--- src/rtl/writeback_unit.sv ---
// writeback_unit: final pipeline stage -- register-file writeback, bypassed read ports,
// post-reset RAM clear sequencer and retire counter. Optional trace outputs under `WB_TRACE_EN.
module writeback_unit #(
   parameter int NREGS     = 64,
   parameter int CNT_WIDTH = 64
) (
   input  logic                 clk_i,
   input  logic                 reset_i,
   input  logic [31:0]          MW_PC_i,
   input  logic [31:0]          MW_instr_i,
   input  logic                 MW_nop_i,
   input  logic [5:0]           MW_rdId_i,
   input  logic [31:0]          MW_wbData_i,
   input  logic                 MW_wbEnable_i,
   input  logic [5:0]           DW_rs1Id_i,
   input  logic [5:0]           DW_rs2Id_i,
   output logic [31:0]          DW_rs1_o,
   output logic [31:0]          DW_rs2_o,
   output logic                 WB_busy_o,
`ifdef WB_TRACE_EN
   output logic                 trace_valid_o,
   output logic [31:0]          trace_pc_o,
   output logic [31:0]          trace_instr_o,
   output logic [5:0]           trace_rdId_o,
   output logic [31:0]          trace_wdata_o,
   output logic                 trace_we_o,
`endif
   output logic [CNT_WIDTH-1:0] WB_instret_o
);

   localparam int            AW       = (NREGS > 1) ? $clog2(NREGS) : 1;
   localparam logic [AW-1:0] LAST_IDX = AW'(NREGS - 1);

   localparam logic [0:0] S_CLEAR = 1'b0;
   localparam logic [0:0] S_RUN   = 1'b1;

   logic [0:0]           r_state;
   logic [AW-1:0]        r_clrIdx;
   logic [31:0]          r_rf [NREGS];
   logic [31:0]          r_rs1;
   logic [31:0]          r_rs2;
   logic [CNT_WIDTH-1:0] r_instret;

   logic          w_run;
   logic          w_we;
   logic          w_ramWe;
   logic [AW-1:0] w_ramAddr;
   logic [31:0]   w_ramData;

   assign w_run = (r_state == S_RUN);
   assign w_we  = w_run & MW_wbEnable_i & ~MW_nop_i & (MW_rdId_i != 6'd0);

   // Clear sequencer: one RAM entry per cycle, then RUN until the next reset.
   always_ff @(posedge clk_i or posedge reset_i) begin
      if (reset_i) begin
         r_state  <= S_CLEAR;
         r_clrIdx <= '0;
      end else if (r_state == S_CLEAR) begin
         r_clrIdx <= r_clrIdx + AW'(1);
         if (r_clrIdx == LAST_IDX)
            r_state <= S_RUN;
      end
   end

   // Single RAM write port shared between the clear sequencer and writeback.
   assign w_ramWe   = ~w_run | w_we;
   assign w_ramAddr = w_run ? MW_rdId_i[AW-1:0] : r_clrIdx;
   assign w_ramData = w_run ? MW_wbData_i : 32'd0;

   always_ff @(posedge clk_i) begin
      if (w_ramWe)
         r_rf[w_ramAddr] <= w_ramData;
   end

   // Read data for one port: x0 is hardwired, same-cycle writes are forwarded.
   function automatic logic [31:0] f_read(input logic [5:0] id);
      logic [31:0] v;
      v = 32'd0;
      if (w_run && id != 6'd0) begin
         if (w_we && id == MW_rdId_i)
            v = MW_wbData_i;
         else
            v = r_rf[id[AW-1:0]];
      end
      return v;
   endfunction

   always_ff @(posedge clk_i or posedge reset_i) begin
      if (reset_i) begin
         r_rs1 <= '0;
         r_rs2 <= '0;
      end else begin
         r_rs1 <= f_read(DW_rs1Id_i);
         r_rs2 <= f_read(DW_rs2Id_i);
      end
   end

   // Every non-bubble retires, whether or not it writes a register.
   always_ff @(posedge clk_i or posedge reset_i) begin
      if (reset_i)
         r_instret <= '0;
      else if (w_run && !MW_nop_i)
         r_instret <= r_instret + CNT_WIDTH'(1);
   end

   assign DW_rs1_o     = r_rs1;
   assign DW_rs2_o     = r_rs2;
   assign WB_busy_o    = ~w_run;
   assign WB_instret_o = r_instret;

`ifdef WB_TRACE_EN
   logic        r_tValid;
   logic [31:0] r_tPc;
   logic [31:0] r_tInstr;
   logic [5:0]  r_tRdId;
   logic [31:0] r_tWdata;
   logic        r_tWe;

   always_ff @(posedge clk_i or posedge reset_i) begin
      if (reset_i) begin
         r_tValid <= 1'b0;
         r_tPc    <= '0;
         r_tInstr <= '0;
         r_tRdId  <= '0;
         r_tWdata <= '0;
         r_tWe    <= 1'b0;
      end else begin
         r_tValid <= w_run & ~MW_nop_i;
         r_tPc    <= MW_PC_i;
         r_tInstr <= MW_instr_i;
         r_tRdId  <= MW_rdId_i;
         r_tWdata <= w_we ? MW_wbData_i : 32'd0;
         r_tWe    <= w_we;
      end
   end

   assign trace_valid_o = r_tValid;
   assign trace_pc_o    = r_tPc;
   assign trace_instr_o = r_tInstr;
   assign trace_rdId_o  = r_tRdId;
   assign trace_wdata_o = r_tWdata;
   assign trace_we_o    = r_tWe;
`else
   logic w_unused_trace;
   assign w_unused_trace = ^{MW_PC_i, MW_instr_i};
`endif

endmodule

--- config.mk ---
export PLATFORM = asap7
export DESIGN_NAME = writeback_unit
export DESIGN_NICKNAME = d
export VERILOG_FILES = /design/src/rtl/writeback_unit.sv
export SDC_FILE = /design/constraint.sdc
export NUM_CORES = 2
export LEC_CHECK = 0
export BUFFER_PORTS_ARGS = -buffer_cell BUFx2_ASAP7_75t_R
export CELL_PAD_IN_SITES_DETAIL_PLACEMENT = 1
export CELL_PAD_IN_SITES_GLOBAL_PLACEMENT = 1
export CORE_MARGIN = 2
export CORE_UTILIZATION = 45
export CORNER = TC
export CTS_CLUSTER_DIAMETER = 50
export CTS_CLUSTER_SIZE = 24
export DETAILED_ROUTE_END_ITERATION = 12
export PLACE_DENSITY_LB_ADDON = 0.1
export SYNTH_ARGS = -nofsm -noshare
export SYNTH_HDL_FRONTEND = slang
export SYNTH_SLANG_ARGS = --single-unit
--- constraint.sdc ---
# times in ps, capacitances in fF
create_clock -name clk_i -period 760 [get_ports clk_i]
set_input_delay 228 -clock clk_i [delete_from_list [all_inputs] [get_ports clk_i]]
set_output_delay 228 -clock clk_i [all_outputs]
set_load 1 [all_outputs]
==> metrics.cfg <==
[global_routing]
grt_pass1_wl_microns=89110
track_usage=0.1719
grt_pass1_vias=122600
grt_overflow=0
grt_max_degree=128

[clock_tree]
clock_latency_ps=135
path_clk_slew_ps=17
max-clock-path-buffers=4
cts_root_buf=BUFx16f
clock_sinks=2183
cts_tree=built
cts-resized-gates=0
cts_buffers=104
hold_buffers=0
post-cts-setup-buffer-count=0
h-tree-depth=3

[yosys]
ys_warn_count=1
synth_top_area_share=0.3395
yosys-top-cells-count=2387 x AO21x1, 2086 x NOR2x1, 2048 x DFFHQNx1
yosys-top-cells-area=DFFHQNx1 34%, OA211x2 12%, AO21x1 12%, NOR2x1 10%, NAND2x1 9.3%
syn_area_sq_um=1759
synth_top_flop_cell=DFFHQNx1
synth_largest_area_cell=DFFHQNx1
syn_area_per_cell_sq_um=0.1194
async_flop_share=0.06184
netlist-cell-type-count=34
postSynthCellCount=14740
synth_seq_cells=2183
seq_area_frac_synth=0.3686
yosysMostFrequentCell=AO21x1

[worst_setup_path]
path_class=reg2reg
crit_path_start_kind=register
critical_path.cell_chain=INVx2 > NOR2x1 > AO21x1 > AND3x1 > AND3x1 > BUFx10 > NOR2x1 > AO21x1
cpPeakStageDelay_ps=129
crit_fanout=28
cp_data_arrival_time_ps=745
cp_slowest_cell=AND3x1
end_kind=register
crit_required_ps=877
rrSetupSlack_ps=132

[drt]
via_per_inst=9.680
postRouteWirelength_microns=66700
drt_iter0_drc=4179
avgRoutedWirePerCell_microns=4.452
firstDrtPassIters=6
vias=145000
drc=0
ant_nets=0

[timing]
hold_violations=0
fmax_mhz=1594
rsz0062_at_grt=no
fin_crit_ps=627.5
finalSetupTns_ps=0
slew_violations=12
fin_crit_sh=0.8257
worst_pin_slew_ps=321.5
fin_skew_ps=14.92
slew_headroom=-0.004644
setup_viol=0

[run_status]
status=finished, violations left
violations=slew limit

[pwr]
pwr_density_cell_nw_per_um2=3715
clkPwrFrac=0.385
combPwrFrac=0.119
p_leak_nw=1720
p_switching_mw=1.660
seqPwrFrac=0.495
p_sw_frac=0.2475
vdd_drop_max_uv=2876
internal_power_mw=5.045

[floorplanning]
pin_count=247
core_area_sq_um=3877
initial_core_util=0.4538
die_height_microns=66.52
dieArea_sq_um=4425
num_rows=230
die_width_microns=66.52

[cells_and_area]
post-route-util=0.4657
nNetsFinal=14390
layout-drive-gt1-share=0.2446
antenna_cells=0
syn_to_final_growth_pct=2.620

[placement]
gp_congestion=0.6138
hpwl_microns=43410
numPortBuffers=182

[min_path]
hold_path.class=reg2reg

[job]
cap_violations=0

per-stage QoR:
step | area, sq um | hold WS, ps | setup WS, ps | power, mW | std cells
after floorplan | 1765 | 52.47 | 122.8 | 4.021 | 14870
after global placement | 1757 | 54.55 | 59.70 | 4.218 | 14850
after detailed placement | 1757 | 54.53 | 54.95 | 4.224 | 14850
after CTS | 1804 | 55.10 | 164.8 | 6.688 | 14980
after global routing | 1805 | 56.28 | 135.7 | 6.799 | 14980
final | 1805 | 55.15 | 132.5 | 6.707 | 14980
per-layer routing:
metal | routed length [microns] | vias up | global-route usage
M3 | 32170 | 11480 | 0.3562
M2 | 23070 | 83440 | 0.3839
M1 | - | 48910 | -
M4 | 8947 | 1165 | 0.05603
M5 | 2459 | 24 | 0.03849
M6 | 18 | 8 | 0.0001247
M7 | 35 | - | 0.0006947
final timing paths:
check | from | endpoint | cells past startpoint
hold reg to reg | r_rf[0][6] | r_rf[0][6] | 1
hold / removal | r_rf[0][6] | r_rf[0][6] | 1
setup / recovery | r_state | r_rf[56][12] | 8
min in group asynchronous | reset_i | WB_instret_o[61] | 2
setup reg to reg | r_state | r_rf[56][12] | 8
max in group asynchronous | reset_i | DW_rs2_o[11] | 3
worst max-delay path, delay by kind of cell (launching register included):
family                 cells  cell delay [ps]
AOI/OAI and AO/OA          2               57
and+or+nand+nor            4              278
DFF                        1               95
buffers and inverters      2              148
state kept, by name (all words and copies together), names as in the netlist:
| register | cells |
|---|---|
| r_rf | 2048 |
| WB_instret_o | 64 |
| DW_rs1_o | 32 |
| DW_rs2_o | 32 |
| r_clrIdx | 6 |
| r_state | 1 |
area by class of cell:
| cell class | instances | area, sq um |
|---|---|---|
| Fill cell | 25120 | 2071 |
| Multi-Input combinational cell | 9940 | 954.1 |
| Sequential cell | 2183 | 648.4 |
| Timing Repair Buffer | 746 | 78.28 |
| Inverter | 1158 | 51.02 |
| Clock buffer | 127 | 47.21 |
| Tap cell | 692 | 20.18 |
| Tie cell | 135 | 5.905 |
| Clock inverter | 1 | 0.1458 |
placed cells by master, fill, tap and decap left out, drive strengths merged:
master,instances
AND2,306
AO222,4
DFFASRHQN,135
TIEHI,135
AO22,27
AOI211,33
OA222,6
XNOR2,58
AO221,25
NOR2,2086
OR3,337
AND4,27
XOR2,2
AOI21,13
OR2,79
NAND2,1874
AOI22,28
OR4,217
AOI221,1
AO21,2387
OA21,205
OA211,1824
INV,1159
AO32,58
DFFHQN,2048
BUF,873
OAI21,44
AND3,125
OA33,83
OR5,42
AO33,46
OAI22,3
power by group through the flow:
stage	Clock [mW]	Combinational [mW]	Sequential, mW
after floorplan	0	0.576	3.45
after global placement	0	0.772	3.45
after detailed placement	0	0.778	3.45
after CTS	2.58	0.780	3.33
after global routing	2.67	0.815	3.32
final	2.58	0.800	3.32
logic make-up (layout without fill, tap and decap cells):
group	Yosys count	after routing	share of synthesized area
and+or+nand+nor	5093	5093	0.2560
buffers and inverters	2611	2032	0.08902
DFF	2183	2183	0.3686
other	1	135	0.00002486
xor gates and xnor gates	60	60	0.005479
AOI/OAI and AO/OA	4787	4787	0.2809
No activity file was read; power rests on OpenSTA's default activity.
